### src/rtl/pixel_unpacker_if.sv
// Packed-video AXI-Stream link carrying 32-bit words of 24-bit RGB pixels.
//   tdata  : packed pixel bytes
//   tkeep  : byte enables, always 4'hF on a well-formed stream
//   tlast  : last word of a line
//   tuser  : first word of a frame
//   tvalid : word valid (source)
//   tready : word accepted when tvalid && tready (sink)
interface pixel_unpacker_if;
    logic [31:0] tdata;
    logic [3:0]  tkeep;
    logic        tlast;
    logic        tuser;
    logic        tvalid;
    logic        tready;

    modport master (
        output tdata, tkeep, tlast, tuser, tvalid,
        input  tready
    );

    modport slave (
        input  tdata, tkeep, tlast, tuser, tvalid,
        output tready
    );
endinterface

### src/rtl/pixel_unpacker.sv
// Unpacks a 32-bit stream of 24-bit RGB pixels (4 pixels per 3 words) into one
// pixel per handshake with x/y coordinates, and checks stream framing against
// the configured geometry with sticky error flags.
//   aclk, aresetn         : clock, async active-low reset
//   in_stream             : packed input stream (slave side)
//   pix_r/g/b             : unpacked pixel
//   pix_x, pix_y          : coordinate of the pixel held in the output slot
//   pix_sof, pix_eol      : slot pixel is (0,0) / last of line
//   pix_valid, pix_ready  : output handshake
//   err_clear             : pulse clearing the sticky flags
//   sof_err/eol_err/keep_err : sticky framing errors
//   frame_count           : completed output frames, wrapping
module pixel_unpacker #(
    parameter int unsigned X_SIZE = 640,
    parameter int unsigned Y_SIZE = 480
) (
    input  logic                   aclk,
    input  logic                   aresetn,
    pixel_unpacker_if.slave        in_stream,
    output logic [7:0]             pix_r,
    output logic [7:0]             pix_g,
    output logic [7:0]             pix_b,
    output logic [9:0]             pix_x,
    output logic [8:0]             pix_y,
    output logic                   pix_sof,
    output logic                   pix_eol,
    output logic                   pix_valid,
    input  logic                   pix_ready,
    input  logic                   err_clear,
    output logic                   sof_err,
    output logic                   eol_err,
    output logic                   keep_err,
    output logic [15:0]            frame_count
);

    localparam int unsigned WORDS_PER_LINE = X_SIZE * 3 / 4;
    localparam int unsigned X_W            = 10;
    localparam int unsigned Y_W            = 9;
    localparam int unsigned WCNT_W         = 10;
    localparam int unsigned FC_W           = 16;

    localparam logic [1:0] PH0 = 2'd0;
    localparam logic [1:0] PH1 = 2'd1;
    localparam logic [1:0] PH2 = 2'd2;
    localparam logic [1:0] PH3 = 2'd3;

    logic [1:0]        phase, phase_nxt;
    logic [23:0]       residue, residue_nxt;
    logic [23:0]       pix_rgb, rgb_nxt;
    logic              emit;
    logic              slot_free;
    logic              accept;
    logic              pix_hs;
    logic [X_W-1:0]    x_nxt;
    logic [Y_W-1:0]    y_nxt;
    logic [FC_W-1:0]   frame_nxt;
    logic [WCNT_W-1:0] wcnt, wcnt_nxt;
    logic [Y_W-1:0]    iline, iline_nxt;
    logic              wcnt_last;
    logic              sof_hit, eol_hit, keep_hit;

    // Slot can take a new pixel when empty or being drained this cycle.
    assign slot_free       = !pix_valid || pix_ready;
    assign in_stream.tready = aresetn && (phase != PH3) && slot_free;
    assign accept          = in_stream.tvalid && in_stream.tready;
    assign pix_hs          = pix_valid && pix_ready;

    assign pix_r = pix_rgb[23:16];
    assign pix_g = pix_rgb[15:8];
    assign pix_b = pix_rgb[7:0];

    // Phase FSM next state: each phase splices new bytes onto the residue.
    always_comb begin
        phase_nxt   = phase;
        residue_nxt = residue;
        rgb_nxt     = pix_rgb;
        emit        = 1'b0;
        case (phase)
            PH0: if (accept) begin
                rgb_nxt     = in_stream.tdata[23:0];
                residue_nxt = {16'h0, in_stream.tdata[31:24]};
                emit        = 1'b1;
                phase_nxt   = PH1;
            end
            PH1: if (accept) begin
                rgb_nxt     = {in_stream.tdata[15:0], residue[7:0]};
                residue_nxt = {8'h0, in_stream.tdata[31:16]};
                emit        = 1'b1;
                phase_nxt   = PH2;
            end
            PH2: if (accept) begin
                rgb_nxt     = {in_stream.tdata[7:0], residue[15:0]};
                residue_nxt = in_stream.tdata[31:8];
                emit        = 1'b1;
                phase_nxt   = PH3;
            end
            PH3: if (slot_free) begin
                // Fourth pixel of the group comes entirely from the residue.
                rgb_nxt   = residue;
                emit      = 1'b1;
                phase_nxt = PH0;
            end
            default: phase_nxt = PH0;
        endcase
    end

    // Output coordinates and frame counter advance on pixel handshake.
    always_comb begin
        x_nxt     = pix_x;
        y_nxt     = pix_y;
        frame_nxt = frame_count;
        if (pix_hs) begin
            if (pix_x == X_W'(X_SIZE - 1)) begin
                x_nxt = '0;
                if (pix_y == Y_W'(Y_SIZE - 1)) begin
                    y_nxt     = '0;
                    frame_nxt = frame_count + FC_W'(1);
                end else begin
                    y_nxt = pix_y + Y_W'(1);
                end
            end else begin
                x_nxt = pix_x + X_W'(1);
            end
        end
    end

    // Input-side geometry tracking and framing checks per accepted word.
    assign wcnt_last = (wcnt == WCNT_W'(WORDS_PER_LINE - 1));
    assign eol_hit   = accept && (in_stream.tlast != wcnt_last);
    assign sof_hit   = accept && (in_stream.tuser != ((wcnt == '0) && (iline == '0)));
    assign keep_hit  = accept && (in_stream.tkeep != 4'hF);

    always_comb begin
        wcnt_nxt  = wcnt;
        iline_nxt = iline;
        if (accept) begin
            if (wcnt_last) begin
                wcnt_nxt  = '0;
                iline_nxt = (iline == Y_W'(Y_SIZE - 1)) ? '0 : iline + Y_W'(1);
            end else begin
                wcnt_nxt = wcnt + WCNT_W'(1);
            end
        end
    end

    // State and output registers.
    always_ff @(posedge aclk or negedge aresetn) begin
        if (!aresetn) begin
            phase       <= PH0;
            residue     <= '0;
            pix_rgb     <= '0;
            pix_valid   <= 1'b0;
            pix_x       <= '0;
            pix_y       <= '0;
            pix_sof     <= 1'b1;
            pix_eol     <= 1'b0;
            frame_count <= '0;
            wcnt        <= '0;
            iline       <= '0;
            sof_err     <= 1'b0;
            eol_err     <= 1'b0;
            keep_err    <= 1'b0;
        end else begin
            phase       <= phase_nxt;
            residue     <= residue_nxt;
            pix_rgb     <= rgb_nxt;
            pix_valid   <= emit ? 1'b1 : (pix_ready ? 1'b0 : pix_valid);
            pix_x       <= x_nxt;
            pix_y       <= y_nxt;
            pix_sof     <= (x_nxt == '0) && (y_nxt == '0);
            pix_eol     <= (x_nxt == X_W'(X_SIZE - 1));
            frame_count <= frame_nxt;
            wcnt        <= wcnt_nxt;
            iline       <= iline_nxt;
            // A fresh error outranks a simultaneous clear.
            sof_err     <= sof_hit  || (sof_err  && !err_clear);
            eol_err     <= eol_hit  || (eol_err  && !err_clear);
            keep_err    <= keep_hit || (keep_err && !err_clear);
        end
    end

endmodule

### src/flat_wrapper.sv
// flat-port wrapper written by rule: the top's interface ports become plain ports
module pixel_unpacker_flat 
#(
    parameter int unsigned X_SIZE = 640,
    parameter int unsigned Y_SIZE = 480
)
  (aclk, aresetn, pix_r, pix_g, pix_b, pix_x, pix_y, pix_sof, pix_eol, pix_valid, pix_ready, err_clear, sof_err, eol_err, keep_err, frame_count, in_stream_tdata, in_stream_tkeep, in_stream_tlast, in_stream_tuser, in_stream_tvalid, in_stream_tready);
  pixel_unpacker_if in_stream_i ();
  input  logic aclk;
  input  logic aresetn;
  output logic [7:0] pix_r;
  output logic [7:0] pix_g;
  output logic [7:0] pix_b;
  output logic [9:0] pix_x;
  output logic [8:0] pix_y;
  output logic pix_sof;
  output logic pix_eol;
  output logic pix_valid;
  input  logic pix_ready;
  input  logic err_clear;
  output logic sof_err;
  output logic eol_err;
  output logic keep_err;
  output logic [15:0] frame_count;
  input wire logic [$bits(in_stream_i.tdata)-1:0] in_stream_tdata;
  input wire logic [$bits(in_stream_i.tkeep)-1:0] in_stream_tkeep;
  input wire logic [$bits(in_stream_i.tlast)-1:0] in_stream_tlast;
  input wire logic [$bits(in_stream_i.tuser)-1:0] in_stream_tuser;
  input wire logic [$bits(in_stream_i.tvalid)-1:0] in_stream_tvalid;
  output wire logic [$bits(in_stream_i.tready)-1:0] in_stream_tready;
  assign in_stream_i.tdata = in_stream_tdata;
  assign in_stream_i.tkeep = in_stream_tkeep;
  assign in_stream_i.tlast = in_stream_tlast;
  assign in_stream_i.tuser = in_stream_tuser;
  assign in_stream_i.tvalid = in_stream_tvalid;
  assign in_stream_tready = in_stream_i.tready;
  pixel_unpacker #(.X_SIZE(X_SIZE), .Y_SIZE(Y_SIZE)) u_core (.aclk(aclk), .aresetn(aresetn), .in_stream(in_stream_i), .pix_r(pix_r), .pix_g(pix_g), .pix_b(pix_b), .pix_x(pix_x), .pix_y(pix_y), .pix_sof(pix_sof), .pix_eol(pix_eol), .pix_valid(pix_valid), .pix_ready(pix_ready), .err_clear(err_clear), .sof_err(sof_err), .eol_err(eol_err), .keep_err(keep_err), .frame_count(frame_count));
endmodule
### config.mk
export PLATFORM = asap7
export DESIGN_NAME = pixel_unpacker_flat
export DESIGN_NICKNAME = d
export VERILOG_FILES = /design/src/rtl/pixel_unpacker_if.sv /design/src/rtl/pixel_unpacker.sv /design/src/flat_wrapper.sv
export SDC_FILE = /design/constraint.sdc
export NUM_CORES = 1
export LEC_CHECK = 0
export ABC_CLOCK_PERIOD_IN_PS = 464
export BUFFER_PORTS_ARGS = -buffer_cell BUFx2_ASAP7_75t_R
export CORE_MARGIN = 1
export CORE_UTILIZATION = 48
export CORNER = BC
export DETAILED_ROUTE_END_ITERATION = 7
export PLACE_DENSITY = 0.71
export REMOVE_ABC_BUFFERS = 1
export SYNTH_ARGS = -nofsm -noshare
export SYNTH_HDL_FRONTEND = slang
export SYNTH_SLANG_ARGS = --single-unit
### constraint.sdc
# times in ps, capacitances in fF
create_clock -name aclk -period 464 [get_ports aclk]
set_clock_uncertainty 5 [all_clocks]
set_input_delay 46.4 -clock aclk [delete_from_list [all_inputs] [get_ports aclk]]
set_output_delay 46.4 -clock aclk [all_outputs]
set_load 5 [all_outputs]
### asap7_excerpts/config.mk
# Excerpt of asap7/config.mk
# A value set with ?= is a default, which the design's own settings replace.
export DONT_USE_CELLS          = *x1p*_ASAP7* *xp*_ASAP7*
export DONT_USE_CELLS          += SDF* ICG*
export IO_PLACER_H             ?= M4
export IO_PLACER_V             ?= M5
export PLACE_DENSITY ?= 0.60
export MIN_ROUTING_LAYER       ?= M2
export MIN_CLK_ROUTING_LAYER   ?= M4
export MAX_ROUTING_LAYER       ?= M7
### asap7_excerpts/tech.lef
# Excerpt of asap7/lef/asap7_tech_1x_201209.lef
LAYER M1
  TYPE ROUTING ;
  DIRECTION VERTICAL ;
  PITCH 0.036 ;
  WIDTH 0.018 ;
END M1
LAYER M2
  TYPE ROUTING ;
  DIRECTION HORIZONTAL ;
  WIDTH 0.018 ;
  PITCH 0.045 0.036 ;
END M2
LAYER M3
  TYPE ROUTING ;
  DIRECTION VERTICAL ;
  PITCH 0.036 ;
  WIDTH 0.018 ;
END M3
LAYER M4
  TYPE ROUTING ;
  DIRECTION HORIZONTAL ;
  PITCH 0.048 ;
  WIDTH 0.024 ;
END M4
LAYER M5
  TYPE ROUTING ;
  DIRECTION VERTICAL ;
  PITCH 0.048 ;
  WIDTH 0.024 ;
END M5
LAYER M6
  TYPE ROUTING ;
  DIRECTION HORIZONTAL ;
  PITCH 0.064 ;
  WIDTH 0.032 ;
END M6
LAYER M7
  TYPE ROUTING ;
  DIRECTION VERTICAL ;
  PITCH 0.064 ;
  WIDTH 0.032 ;
  TYPE ROUTING ;
  DIRECTION VERTICAL ;
END M7
# Excerpt of asap7/lef/asap7sc7p5t_28_R_1x_220121a.lef
SITE asap7sc7p5t
  CLASS CORE ;
  SIZE 0.054 BY 0.270 ;
END asap7sc7p5t
### asap7_excerpts/setRC.tcl
# Excerpt of asap7/setRC.tcl
# Resistance in kohm and capacitance in fF, per um of wire. Final timing uses extracted values instead.
set_layer_rc -layer M2 -resistance 4.62311E-02 -capacitance 1.84542E-01
set_layer_rc -layer M3 -resistance 3.63251E-02 -capacitance 1.53955E-01
set_layer_rc -layer M4 -resistance 2.03083E-02 -capacitance 1.89434E-01
set_layer_rc -layer M5 -resistance 1.93005E-02 -capacitance 1.71593E-01
set_layer_rc -layer M6 -resistance 1.18619E-02 -capacitance 1.76146E-01
set_layer_rc -layer M7 -resistance 1.25311E-02 -capacitance 1.47030E-01
set_wire_rc -signal -resistance 3.23151E-02 -capacitance 1.73323E-01
set_wire_rc -clock -resistance 5.13971E-02 -capacitance 1.44549E-01
### asap7_excerpts/cells.lib
/* An excerpt, not the whole library; the values are those that the flow read. Cells: for some kinds
   of gate, the type with the most total area after synthesis of run 1. It also covers part of the
   worst setup path after synthesis of run 1. Some of that path's arcs have their delay table, in
   full. The other tables are samples, cut to their first index points. Units and nominal
   conditions, the same in each file, are given once. Everything else is left out. */
/* asap7/lib/NLDM/asap7sc7p5t_INVBUF_RVT_FF_nldm_220122.lib.gz */
library (asap7sc7p5t_INVBUF_RVT_FF_nldm_211120) {
  delay_model : table_lookup;
  capacitive_load_unit (1,ff);
  leakage_power_unit : "1pW";
  time_unit : "1ps";
  voltage_unit : "1V";
  nom_temperature : 0;
  nom_voltage : 0.77;
  operating_conditions (PVT_0P77V_0C) {
    process : 1;
    temperature : 0;
    voltage : 0.77;
  }
  lu_table_template (delay_template_7x7_x1) {
    variable_1 : input_net_transition;
    variable_2 : total_output_net_capacitance;
  }
  cell (BUFx3_ASAP7_75t_R) {
    area : 0.08748;
    pin (Y) {
      direction : output;
      function : "A";
      timing () {
        related_pin : "A";
        timing_sense : positive_unate;
        timing_type : combinational;
        cell_fall (delay_template_7x7_x1) {
          index_1 ("5, 10, 20, 40, 80, 160, 320");
          index_2 ("1.44, 2.88, 5.76, 11.52, 23.04, 46.08, 92.16");
          values ( \
            "12.1753, 13.7857, 16.5021, 21.2998, 30.376, 48.2728, 83.9723", \
            "13.7892, 15.4008, 18.1104, 22.91, 31.9999, 49.9048, 85.5989", \
            "16.8735, 18.4813, 21.196, 26.0084, 35.091, 52.977, 88.6855", \
            "21.4569, 23.1935, 26.0286, 30.9357, 40.0614, 57.9568, 93.6266", \
            "27.9178, 29.7985, 32.795, 37.8172, 47.0131, 64.9496, 100.498", \
            "36.7644, 38.8452, 42.1467, 47.4446, 56.6964, 74.5096, 110.114", \
            "49.6091, 51.953, 55.6697, 61.3955, 71.0156, 88.8578, 124.479" \
          );
        }
      }
    }
    pin (A) {
      direction : input;
      capacitance : 0.693513;
      rise_capacitance : 0.693366;
      fall_capacitance : 0.693513;
    }
  }
  cell (INVx1_ASAP7_75t_R) {
    area : 0.04374;
    leakage_power () {
      value : 32.6162;
    }
    pin (Y) {
      direction : output;
      function : "!A";
    }
    pin (A) {
      direction : input;
      capacitance : 0.683716;
      rise_capacitance : 0.683678;
      fall_capacitance : 0.683716;
    }
  }
}
/* asap7/lib/NLDM/asap7sc7p5t_OA_RVT_FF_nldm_211120.lib.gz */
library (asap7sc7p5t_OA_RVT_FF_nldm_211120) {
  cell (OA211x2_ASAP7_75t_R) {
    area : 0.11664;
    leakage_power () {
      value : 109.87;
    }
    pin (Y) {
      direction : output;
      function : "(A1 * B * C) + (A2 * B * C)";
    }
    pin (A1) {
      direction : input;
      capacitance : 0.541166;
      rise_capacitance : 0.536639;
      fall_capacitance : 0.541166;
    }
    pin (A2) {
      direction : input;
      capacitance : 0.570419;
      rise_capacitance : 0.570067;
      fall_capacitance : 0.570419;
    }
    pin (B) {
      direction : input;
      capacitance : 0.437017;
      rise_capacitance : 0.437017;
      fall_capacitance : 0.430291;
    }
    pin (C) {
      direction : input;
      capacitance : 0.447261;
      rise_capacitance : 0.447261;
      fall_capacitance : 0.439142;
    }
  }
}
/* asap7/lib/NLDM/asap7sc7p5t_SIMPLE_RVT_FF_nldm_211120.lib.gz */
library (asap7sc7p5t_SIMPLE_RVT_FF_nldm_250407) {
  lu_table_template (delay_template_7x7) {
    variable_1 : input_net_transition;
    variable_2 : total_output_net_capacitance;
  }
  cell (OR4x1_ASAP7_75t_R) {
    area : 0.10206;
    pin (Y) {
      direction : output;
      function : "(A) + (B) + (C) + (D)";
      timing () {
        related_pin : "B";
        timing_sense : positive_unate;
        timing_type : combinational;
        cell_fall (delay_template_7x7) {
          index_1 ("5, 10, 20, 40, 80, 160, 320");
          index_2 ("0.72, 1.44, 2.88, 5.76, 11.52, 23.04, 46.08");
          values ( \
            "23.7375, 26.6206, 31.3224, 39.2383, 53.3601, 80.29, 133.599", \
            "24.6858, 27.5613, 32.2623, 40.1823, 54.3012, 81.2437, 134.549", \
            "26.8262, 29.6945, 34.3977, 42.3257, 56.4516, 83.3903, 136.705", \
            "30.6761, 33.656, 38.4304, 46.4657, 60.6175, 87.5741, 140.866", \
            "36.7553, 39.7957, 44.6894, 52.8877, 67.3359, 94.4555, 147.783", \
            "47.0093, 50.2154, 55.2873, 63.6032, 78.1147, 105.36, 159.013", \
            "63.9752, 67.4709, 72.9623, 81.5975, 96.3486, 123.581, 177.147" \
          );
        }
      }
    }
    pin (A) {
      direction : input;
      capacitance : 0.65693;
      rise_capacitance : 0.65693;
      fall_capacitance : 0.65538;
    }
    pin (B) {
      direction : input;
      capacitance : 0.613645;
      rise_capacitance : 0.602144;
      fall_capacitance : 0.613645;
    }
    pin (C) {
      direction : input;
      capacitance : 0.612334;
      rise_capacitance : 0.599666;
      fall_capacitance : 0.612334;
    }
    pin (D) {
      direction : input;
      capacitance : 0.630443;
      rise_capacitance : 0.61667;
      fall_capacitance : 0.630443;
    }
  }
  cell (XNOR2x2_ASAP7_75t_R) {
    area : 0.16038;
    cell_leakage_power : 154.365;
    leakage_power () {
      value : 154.365;
    }
    pin (Y) {
      direction : output;
      function : "(A * B) + (!A * !B)";
    }
    pin (A) {
      direction : input;
      capacitance : 1.08224;
      rise_capacitance : 1.07583;
      fall_capacitance : 1.08224;
    }
    pin (B) {
      direction : input;
      capacitance : 1.01434;
      rise_capacitance : 1.01434;
      fall_capacitance : 0.918217;
    }
  }
}
/* asap7/lib/NLDM/asap7sc7p5t_SEQ_RVT_FF_nldm_220123.lib */
library (asap7sc7p5t_SEQ_RVT_FF_nldm_220123) {
  lu_table_template (delay_template_7x7) {
    variable_1 : input_net_transition;
    variable_2 : total_output_net_capacitance;
  }
  power_lut_template (passive_power_template_7x1) {
    variable_1 : input_transition_time;
  }
  cell (DFFASRHQNx1_ASAP7_75t_R) {
    area : 0.37908;
    leakage_power () {
      value : 190.671;
    }
    pin (QN) {
      direction : output;
      function : "IQN";
      timing () {
        related_pin : "CLK";
        timing_sense : non_unate;
        timing_type : rising_edge;
        cell_fall (delay_template_7x7) {
          index_1 ("5, 10, 20, 40, 80, 160, 320");
          index_2 ("0.72, 1.44, 2.88, 5.76, 11.52, 23.04, 46.08");
          values ( \
            "36.5224, 40.4407, 46.7566, 56.3899, 71.9257, 99.6584, 153.253", \
            "38.0546, 41.9779, 48.2945, 57.9249, 73.4601, 101.169, 154.744", \
            "40.8568, 44.7739, 51.0991, 60.73, 76.2625, 103.966, 157.508", \
            "45.0069, 48.9207, 55.2367, 64.8754, 80.4174, 108.155, 161.747", \
            "50.5199, 54.4289, 60.7485, 70.3828, 85.9414, 113.695, 167.257", \
            "57.7569, 61.6462, 67.9493, 77.5765, 93.1119, 120.851, 174.49", \
            "66.8251, 70.6945, 76.9778, 86.5942, 102.135, 129.85, 183.41" \
          );
        }
      }
    }
    pin (CLK) {
      direction : input;
      capacitance : 0.503152;
      rise_capacitance : 0.503152;
      fall_capacitance : 0.502958;
      internal_power () {
        when : "(!D * !RESETN * !SETN * !QN)";
        rise_power (passive_power_template_7x1) {
          index_1 ("5, 10, 20");
          values ( \
            "0.3345, 0.32966, 0.324972" \
          );
        }
      }
    }
    pin (D) {
      direction : input;
      capacitance : 0.623429;
      rise_capacitance : 0.623429;
      fall_capacitance : 0.620511;
    }
    pin (RESETN) {
      direction : input;
      capacitance : 0.802909;
      rise_capacitance : 0.802909;
      fall_capacitance : 0.800303;
    }
    pin (SETN) {
      direction : input;
      capacitance : 1.16446;
      rise_capacitance : 1.16211;
      fall_capacitance : 1.16446;
    }
    ff (IQN,IQNN) {
      clear : "!SETN";
      clocked_on : "CLK";
      next_state : "!D";
      preset : "!RESETN";
    }
  }
}
Word-level counts from Yosys, hierarchy flattened
Cells that the tools add are included.
{"block": "totals", "in_bits": 43, "regBits": 110}
{"block": "classes", "n_mux": 26, "reduce_logical": 30, "eq_ne": 16, "add_sub_neg": 5}
{"operator": "$mux 24", "count": 7}
{"operator": "$pmux 24 s4", "count": 1}
{"operator": "$pmux 24 s3", "count": 1}
{"operator": "$mux 9", "count": 4}
{"operator": "$mux 10", "count": 3}
{"operator": "$add 10x1->10 const B", "count": 2}
{"operator": "$eq 10x10->1 const B", "count": 2}
{"operator": "$logic_not 10->1", "count": 2}
{"operator": "$add 9x1->9 const B", "count": 2}
{"operator": "$eq 9x9->1 const B", "count": 2}
{"operator": "$logic_not 9->1", "count": 2}
{"operator": "$add 16x1->16 const B", "count": 1}
{"operator": "$logic_and 1x1->1", "count": 12}
{"operator": "$eq 10x9->1 const B", "count": 1}
{"operator": "$mux 2", "count": 4}
{"operator": "$ne 2x1->1 const B", "count": 4}
{"operator": "$pmux 2 s4", "count": 1}
{"operator": "$reduce_and 4->1", "count": 2}
{"operator": "$eq 2x2->1 const B", "count": 2}
{"operator": "$logic_or 1x1->1", "count": 4}
{"operator": "$mux 1", "count": 4}
{"operator": "$ne 4x4->1 const B", "count": 1}
{"operator": "$reduce_and 3->1", "count": 1}
{"operator": "$reduce_bool 3->1", "count": 1}
{"operator": "9 further kinds", "count": 11}

Depth between registers and ports, before layout
Gate-level depths: netlist of run 1.
{"block": "logic_depth", "ltp_word": 7, "mapped_depth": 8, "mapped_depth_nobuf": 6}

Worst setup path after synthesis of run 1
OpenSTA, ideal clock, no wires.
{"block": "synth_path", "path_type": "reg2reg", "start": "register u_core.pix_x[1]", "end": "register u_core.frame_count[12]", "t_arrival_ps": 232.0, "path_stages_with_launch": 8, "n_path_buf": 1, "path_slack_ps": 211.4, "t_required_ps": 443.4, "period_less_slack_ps": 252.6, "path_cell_list": "DFFASRHQNx1 OR4x1 OR3x1 OR4x1 OR5x1 BUFx3 OR5x1 XNOR2x1"}
{"block": "synth_between", "elab_chain_len": 2}
{"item": "start, declared", "line_no": "pixel_unpacker.sv:23", "source": "output logic [9:0] pix_x,"}
{"item": "start signal, assigned", "line_no": "pixel_unpacker.sv:168", "source": "pix_x <= x_nxt;"}
{"item": "$eq 10x10->1", "line_no": "pixel_unpacker.sv:113", "source": "if (pix_x == X_W'(X_SIZE - 1)) begin"}
{"item": "$reduce_and 3->1 (no source line)"}
{"item": "end signal, assigned", "line_no": "pixel_unpacker.sv:172", "source": "frame_count <= frame_nxt;"}
{"item": "end, declared", "line_no": "pixel_unpacker.sv:33", "source": "output logic [15:0] frame_count"}
No other way between the ends.
A chain may end at the register's enable or synchronous reset.

Worst setup path after layout of run 1
{"block": "layout_path", "start": "register u_core.pix_x[1]", "end": "register u_core.frame_count[15]"}
Same word-level chain as after synthesis.

Cells and area after synthesis of run 1, for the excerpt's cell types
{"cell_type": "DFFASRHQNx1", "count": 110, "area_um2": 41.699}
{"cell_type": "OA211x2", "count": 51, "area_um2": 5.949}
{"cell_type": "INVx1", "count": 111, "area_um2": 4.855}
{"cell_type": "XNOR2x2", "count": 25, "area_um2": 4.010}
{"cell_type": "OR4x1", "count": 18, "area_um2": 1.837}
{"cell_type": "BUFx3", "count": 1, "area_um2": 0.087}
{"cell_type": "types not in the excerpt (25)", "count": 330, "area_um2": 32.951}
{"cell_type": "all cells", "count": 646, "area_um2": 91.387}

Cell delays on the worst setup path before layout of run 1
OpenSTA, ideal clock, no wires.
{"block": "synth_launch", "path_type": "reg2reg", "launch_clk_at_ps": 0.0}
{"cell_type": "DFFASRHQNx1", "arc": "CLK->QN", "edges": "rise->fall", "input_slew_ps": 0.0, "fanout": 5, "load_cap_fF": 3.81, "arc_delay_ps": 48.3}
{"cell_type": "OR4x1", "arc": "D->Y", "edges": "fall->fall", "input_slew_ps": 31.3, "fanout": 1, "load_cap_fF": 0.65, "arc_delay_ps": 28.8}
{"cell_type": "OR3x1", "arc": "C->Y", "edges": "fall->fall", "input_slew_ps": 9.9, "fanout": 4, "load_cap_fF": 2.33, "arc_delay_ps": 25.8}
{"cell_type": "OR4x1", "arc": "B->Y", "edges": "fall->fall", "input_slew_ps": 16.6, "fanout": 4, "load_cap_fF": 2.40, "arc_delay_ps": 32.1}
{"cell_type": "OR5x1", "arc": "C->Y", "edges": "fall->fall", "input_slew_ps": 18.5, "fanout": 1, "load_cap_fF": 0.69, "arc_delay_ps": 32.1}
{"cell_type": "BUFx3", "arc": "A->Y", "edges": "fall->fall", "input_slew_ps": 11.4, "fanout": 8, "load_cap_fF": 5.58, "arc_delay_ps": 18.4}
{"cell_type": "OR5x1", "arc": "E->Y", "edges": "fall->fall", "input_slew_ps": 12.5, "fanout": 1, "load_cap_fF": 1.70, "arc_delay_ps": 36.8}
{"cell_type": "XNOR2x1", "arc": "B->Y", "edges": "fall->rise", "input_slew_ps": 17.0, "fanout": 1, "load_cap_fF": 0.62, "arc_delay_ps": 9.7}
{"block": "synth_capture", "t_arrival_ps": 232.0, "t_required_ps": 443.4, "path_slack_ps": 211.4}

==> results of run 1 <==
power breakdown:
group          internal (W)  switching (W)
Clock             0.0000927       0.000116
Combinational      0.000331       0.000410
Sequential         0.000496       0.000120
state kept, by name (all words and copies together), names as in the netlist:
register and cells:
u_core.iline 9, u_core.pix_sof 1, u_core.pix_x 10, u_core.pix_y 9
u_core.keep_err 1, u_core.pix_valid 1, u_core.pix_rgb 24, u_core.wcnt 10
u_core.eol_err 1, u_core.frame_count 16, u_core.pix_eol 1, u_core.sof_err 1
u_core.phase 2, u_core.residue 24
metal layers:
metal / vias to the layer above / part of all wire (%) / global-route usage [%]
M6: 0 / 0 / 0
M2: 3699 / 37 / 20.3
M1: 2468 / - / -
M4: 79 / 9.6 / 2.62
M7: - / 0 / 0
M3: 407 / 50 / 18.1
M5: 0 / 3.6 / 2.68
cell families (layout without fill, tap and decap cells):
group           after synthesis  in the layout  share of synthesized area, %
simple gates                189            189                          19.4
buf+inv                     148            241                          8.54
compound gates              162            162                          20.0
other cells                   1            110                        0.0479
flops                       110            110                          45.6
xor+xnor                     36             36                          6.38
worst paths after layout:
kind	start	to
worst min register to register	u_core.residue[6]	u_core.residue[6]
min in group aclk	err_clear	u_core.eol_err
max in group asynchronous	aresetn	u_core.pix_sof
worst max register to register	u_core.pix_x[1]	u_core.frame_count[15]
worst max-delay path	u_core.pix_x[1]	u_core.frame_count[15]
worst min-delay path	aresetn	u_core.frame_count[14]
worst register-to-register path, delay by kind of cell (launching register included):
| kind | cells | stage delay [ps] |
|---|---|---|
| flip-flops | 1 | 56 |
| AND/OR/NAND/NOR | 5 | 219 |
| XOR/XNOR | 1 | 10 |
Yosys cell counts:
cell type,number,area [µm²]
BUFx3,1,0.0875
AO21x1,40,3.50
XNOR2x1,4,0.700
AOI211x1,9,1.57
AND5x1,9,1.05
OAI21x1,23,2.68
OA21x2,15,1.53
AND2x2,16,1.40
XNOR2x2,25,4.01
OR4x1,18,1.84
OR2x2,20,1.75
TIEHIx1,1,0.0437
AND4x1,6,0.612
AOI22x1,1,0.146
INVx1,111,4.86
BUFx2,32,2.33
OA221x2,1,0.233
BUFx6f,2,0.292
OR5x1,12,1.40
OA211x2,51,5.95
OAI22x1,4,0.583
NAND2x1,45,3.94
XOR2x2,7,1.12
OR3x1,36,3.15
AND3x1,16,1.40
AO32x1,1,0.117
AOI21x1,17,1.98
INVx6,2,0.233
DFFASRHQNx1,110,41.7
NOR3x1,3,0.481
NOR2x1,8,0.700
per-stage QoR:
stage          power (W)  std cells  setup WS [ps]
2_1_floorplan    0.00121        720           54.2
3_3_place_gp     0.00135        932            167
3_5_place_dp     0.00137        932            165
4_1_cts          0.00157        948            162
5_1_grt          0.00162        948            153
6_report         0.00157        948            161
area by class of cell:
class | instances | area (µm²) | area share, %
inverters | 113 | 5.09 | 4.78
clock buffers | 13 | 1.68 | 1.57
repair buffers | 113 | 8.35 | 7.84
tie cells | 110 | 4.81 | 4.52
multi-input cells | 387 | 41.8 | 39.3
well taps | 100 | 2.92 | 2.74
clock inverters | 2 | 0.160 | 0.151
flip-flops and latches | 110 | 41.7 | 39.1
repair_timing:
item | 4_1_cts | 5_1_grt
hold endpoints to repair | 3 | 0
setup buffers | 0 | 0
hold buffers | 1 | 0
cell usage in the layout (no fill, tap or decap), types with 2 or more instances in the layout:
cell type	count
AND2x2	16
AND3x1	16
AND4x1	6
AND5x1	9
AO21x1	40
AOI211x1	9
AOI21x1	17
BUFx2	109
BUFx3	3
BUFx4	9
BUFx8	3
DFFASRHQNx1	110
INVx1	111
INVx6	2
NAND2x1	45
NOR2x1	8
NOR3x1	3
OA211x2	51
OA21x2	15
OAI21x1	23
OAI22x1	4
OR2x2	20
OR3x1	36
OR4x1	18
OR5x1	12
TIEHIx1	110
XNOR2x1	4
XNOR2x2	25
XOR2x2	7
==> summary.md, run 1 <==
| Metric | Value |
|---|---|
| Run status | `finished, final reports clean` |
| Worst hold-check path type | `in -> async` |
| Post-route ant nets | `0` |
| Final count of pins violating max slew | `0` |
| # nets final | `a little under 900` |
| Synthesized cell area | `just over 90 µm²` |
| Worst slew pin tran | `193 ps` |
| CP Data Arrival Time | `334 ps` |
| CP Data Required Time | `495 ps` |
| Final Hold Fails | `0` |
| Die area | `250 µm²` |
| GP Congestion | `approximately 0.58` |
| Syn Area/Cell | `0.141 µm²` |
| Routed via count | `6653` |
| M3 WL | `922 µm` |
| Num ports | `109` |
| Share of layout cells above drive strength 1 | `31.3%` |
| Fin util | `57.3%` |
| Core Region | `roughly 190 µm²` |
| RSZ-0062 raised after global routing | `no` |
| Post-DR wirelength/cell | `1.94 µm` |
| First drt pass iteration count | `4` |
| # fillers | `996` |
| Leakage | `51.1 nW` |
| CP max stage delay | `56 ps` |
| Clock Path Buffers | `2` |
| VDD IR max | `0.00427 V` |
| Worst path bufs/invs | `0` |
| FMAX | `around 3.3 GHz` |
| Worst rel slew slack | `39.5%` |
| Setup TNS | `0 ps` |
| CP max FO | `13` |
| Clock Latency Late Sink | `51 ps` |
| Cts repair resizes | `0` |
| Post-DP HPWL | `1300 µm` |
| # DRC | `0` |
| Post-route cell area | `107 µm²` |
| Fin crit share | `65.3%` |
| Vias in the first global route | `6133` |
| Cell variety after synth | `31` |
| Dpl cell area | `105 µm²` |
| Antenna Cells | `0` |
| Final wirelength | `~1800 µm` |
| Clk root buf | `BUFx4` |
| # port buffers | `about 110` |
| Fin Hold WS | `8.97 ps` |
| Top Family by Delay on Critical Path | `simple AND/OR/NAND/NOR gates` |
| Die Wd | `~16 µm` |
| Initial Utilization | `49.2%` |
| Sequential element share of the synthesized area | `a little under half` |
| Total CTS buffers | `9` |
| Die height | `15.8 µm` |
| Crit Path Category | `reg -> reg` |
| H-tree levels | `3` |
| FF-to-FF path depth | `6` |
| Max Cap Viol | `0` |
| TritonCTS clock tree | `built` |
| Vias per inst | `around 7.0` |
| FP Rows | `50` |
| CP Launch Type | `flip-flop` |
| WL M4 | `176 µm` |
| Synthesis-to-finish area growth | `16.6%` |
| Yosys reg bits | `110` |
| Crit path time final | `303 ps` |
| Global-route wire length before repair | `2920 µm` |
| Synth Instances | `between 600 and 700` |
| Clock sink total | `110` |
| Setup crit end kind | `flip-flop` |
| Highest-delay cell along the critical path | `DFFASRHQNx1` |
| # setup viols final | `0` |
| Power per Cell Area | `14700 nW/µm²` |
| GRT Resource Usage Total | `8.92%` |
| DRT iter0 DRCs | `about 160` |
| Yosys Warn Count | `1` |
| Worst R2R Setup Slack | `approximately 160 ps` |
| Largest net degree at the start of global routing | `111` |
| Clock-pin slew on the worst setup and hold paths | `about 22 ps` |
| Number of cells on the critical path | `6` |
| CP Cell Sequence | `OR4x1 > OR3x1 > OR4x1 > OR5x1 > OR5x1 > XNOR2x1` |
| Gr ovfl total | `0` |
| DRT M2 WL | `672 µm` |
Power figures use the tool's default switching activity.
==> run 2, diff against run 1 <==
ABC_CLOCK_PERIOD_IN_PS = 273   (was 464)
PLACE_DENSITY = 0.73   (was 0.71)
clock period = 273 ps   (was 464 ps; I/O delays follow)
==> run 2 against run 1 <==
  * The run now ends with negative hold slack unresolved
  * Via count grew 2.7%
  * Combinational power up 79%
  * Global-route usage is 0.073 points higher
  * Cell count rose by 6.0%
  * Clock power up 57%
  * Cell area up 4.1%
  * Register-to-register slack got worse by 150 ps
  * Largest power group unchanged
  * Highest routed layer unchanged
==> summary.md, run 2 (synthesis results as in run 1) <==
| Metric | Value |
|---|---|
| Final wirelength | `1800 µm (-2.0%)` |
| Crit Path Category | `reg -> reg` |
| Worst hold-check path type | `in -> async` |
| FP Rows | `50 (unchanged)` |
| Fin crit share | `96.2% (+31 points)` |
| Total CTS buffers | `9 (unchanged)` |
| Fin Hold WS | `-0.542 ps (-9.51 ps)` |
| Clk root buf | `BUFx4` |
| Cts repair resizes | `0 (unchanged)` |
| Commonest non-fill, non-tap cell in the layout | `BUFx2` |
| Initial Utilization | `49.2% (unchanged)` |
| DR top layer | `M5` |
| Worst slew pin tran | `159 ps (-34.5 ps)` |
| Setup WS post-layout | `10.5 ps (-150 ps)` |
| Vias in the first global route | `6195 (+1.0%)` |
| Post-CTS Hold Fix Bufs | `25 (+24)` |
| M3 WL | `872 µm (-5.4%)` |
| Final Hold Fails | `1 (+1)` |
| Global-route wire length before repair | `2940 µm (+0.51%)` |
| Fin util | `59.7% (+2.4 points)` |
| Routed via count | `6832 (+2.7%)` |
| Setup crit end kind | `flip-flop` |
| Clock Latency Late Sink | `50 ps (about the same)` |
| # DRC | `0 (unchanged)` |
| Antenna Cells | `0 (unchanged)` |
| CP Launch Point | `u_core.pix_x[7]` |
| GRT Resource Usage Total | `8.99% (+0.073 points)` |
| Clock-pin slew on the worst setup and hold paths | `23 ps (about the same)` |
| DRT iter0 DRCs | `153 (-1.9%)` |
| Run status | `complete, but fails checks` |
| Power per Cell Area | `24200 nW/µm² (+64%)` |
| Num ports | `109 (unchanged)` |
| # port buffers | `108 (unchanged)` |
| Die height | `15.8 µm (unchanged)` |
| Dpl ws | `13.6 ps (-151 ps)` |
| CP Data Arrival Time | `295 ps (-39 ps)` |
| Largest net degree at the start of global routing | `111 (unchanged)` |
| CP max FO | `8 (-5)` |
| Core Region | `186 µm² (unchanged)` |
| DRT M2 WL | `680 µm (+1.2%)` |
| Leakage | `54.9 nW (+7.4%)` |
| GP Congestion | `0.602 (+3.6%)` |
| # setup viols final | `0 (unchanged)` |
| Reg2reg start | `u_core.pix_x[7]` |
| FMAX | `3.81 GHz (+15%)` |
| Die Wd | `15.8 µm (unchanged)` |
| Clock Path Buffers | `2 (unchanged)` |
| Clock sink total | `110 (unchanged)` |
| Die area | `250 µm² (unchanged)` |
| Gr ovfl total | `0 (unchanged)` |
| Final count of pins violating max slew | `0 (unchanged)` |
| First drt pass iteration count | `4 (unchanged)` |
| WL M4 | `186 µm (+5.7%)` |
| Share of layout cells above drive strength 1 | `35.6% (+4.3 points)` |
| RSZ-0062 raised after global routing | `no` |
| Top Registers | `u_core.pix_rgb: 24 flops, u_core.residue: 24 flops, u_core.frame_count: 16 flops` |
| CP Launch Type | `flip-flop` |
| # nets final | `943 (+6.3%)` |
| VDD IR max | `0.00549 V (+29%)` |
| Worst rel slew slack | `50.3% (+11 points)` |
| Setup TNS | `0 ps (unchanged)` |
| Dpl cell area | `107 µm² (+2.4%)` |
| Crit path time final | `263 ps (-40.6 ps)` |
| H-tree levels | `3 (unchanged)` |
| Synthesis-to-finish area growth | `21.4%` |
| Vias per inst | `6.80 (-3.1%)` |
| Post-CTS setup buffers | `0 (unchanged)` |
| Max Cap Viol | `0 (unchanged)` |
| TritonCTS clock tree | `built` |
| Post-route ant nets | `0 (unchanged)` |
| Post-route cell area | `111 µm² (+4.1%)` |
| Post-DP HPWL | `1300 µm (-0.48%)` |
| Most frequent cells in the layout | `BUFx2, INVx1, DFFASRHQNx1, TIEHIx1, OA211x2` |
| Post-DR wirelength/cell | `1.79 µm (-7.6%)` |
| CP Data Required Time | `306 ps (-189 ps)` |
| Failing checks | `negative hold slack` |
==> run 2: cell types whose count changed in the layout (fill, tap and decap cells not counted), sizes merged <==
cell and delta:
BUF +55, INV +2
==> run 2: metrics by stage <==
stage / instances / total power, W
finish: 1005 / 0.00268
global route: 1005 / 0.00278
CTS: 1000 / 0.00269
detailed placement: 959 / 0.00237
global placement: 959 / 0.00235
floorplan: 720 / 0.00206
==> run 2: critical path, stage by stage, from the launching register on <==
cell and delay (ps):
DFFASRHQNx1 57, INVx6 9, OR5x1 38, OR4x1 36
OR5x1 52, OR5x1 41, XNOR2x1 10
==> run 2: cell type report <==
cell class / count / area (µm²)
Timing Repair Buffer: 169 / 12.9
Tap cell: 100 / 2.92
Fill cell: 1052 / 74.9
Clock buffer: 12 / 1.30
Tie cell: 110 / 4.81
Sequential cell: 110 / 41.7
Multi-Input combinational cell: 387 / 41.8
Clock inverter: 4 / 0.350
Inverter: 113 / 5.09
==> run 2: path summary, 6_finish.rpt <==
kind / endpoint / slack, ps / cells past startpoint
max: u_core.frame_count[15] / 10 / 6
min: u_core.frame_count[15] / -0.5 / 2
max reg2reg: u_core.frame_count[15] / 10 / 6
min reg2reg: u_core.sof_err / 33 / 1
max in group asynchronous: u_core.pix_sof / 199 / 2
min in group aclk: u_core.sof_err / 3 / 4
==> run 2: power breakdown <==
group          switching, W  leakage [nW]  internal (W)
combinational      0.000728          40.8      0.000606
clock              0.000206          1.26      0.000123
sequential         0.000175          12.8      0.000843
total               0.00111          54.9       0.00157
==> run 2: metal layers <==
layer / track usage, % / vias to the layer above
M1: - / 2581
M2: 21.3 / 3770
M3: 17.8 / 415
M4: 2.48 / 66
M5: 2.68 / 0
M6: 0 / 0
M7: 0 / -
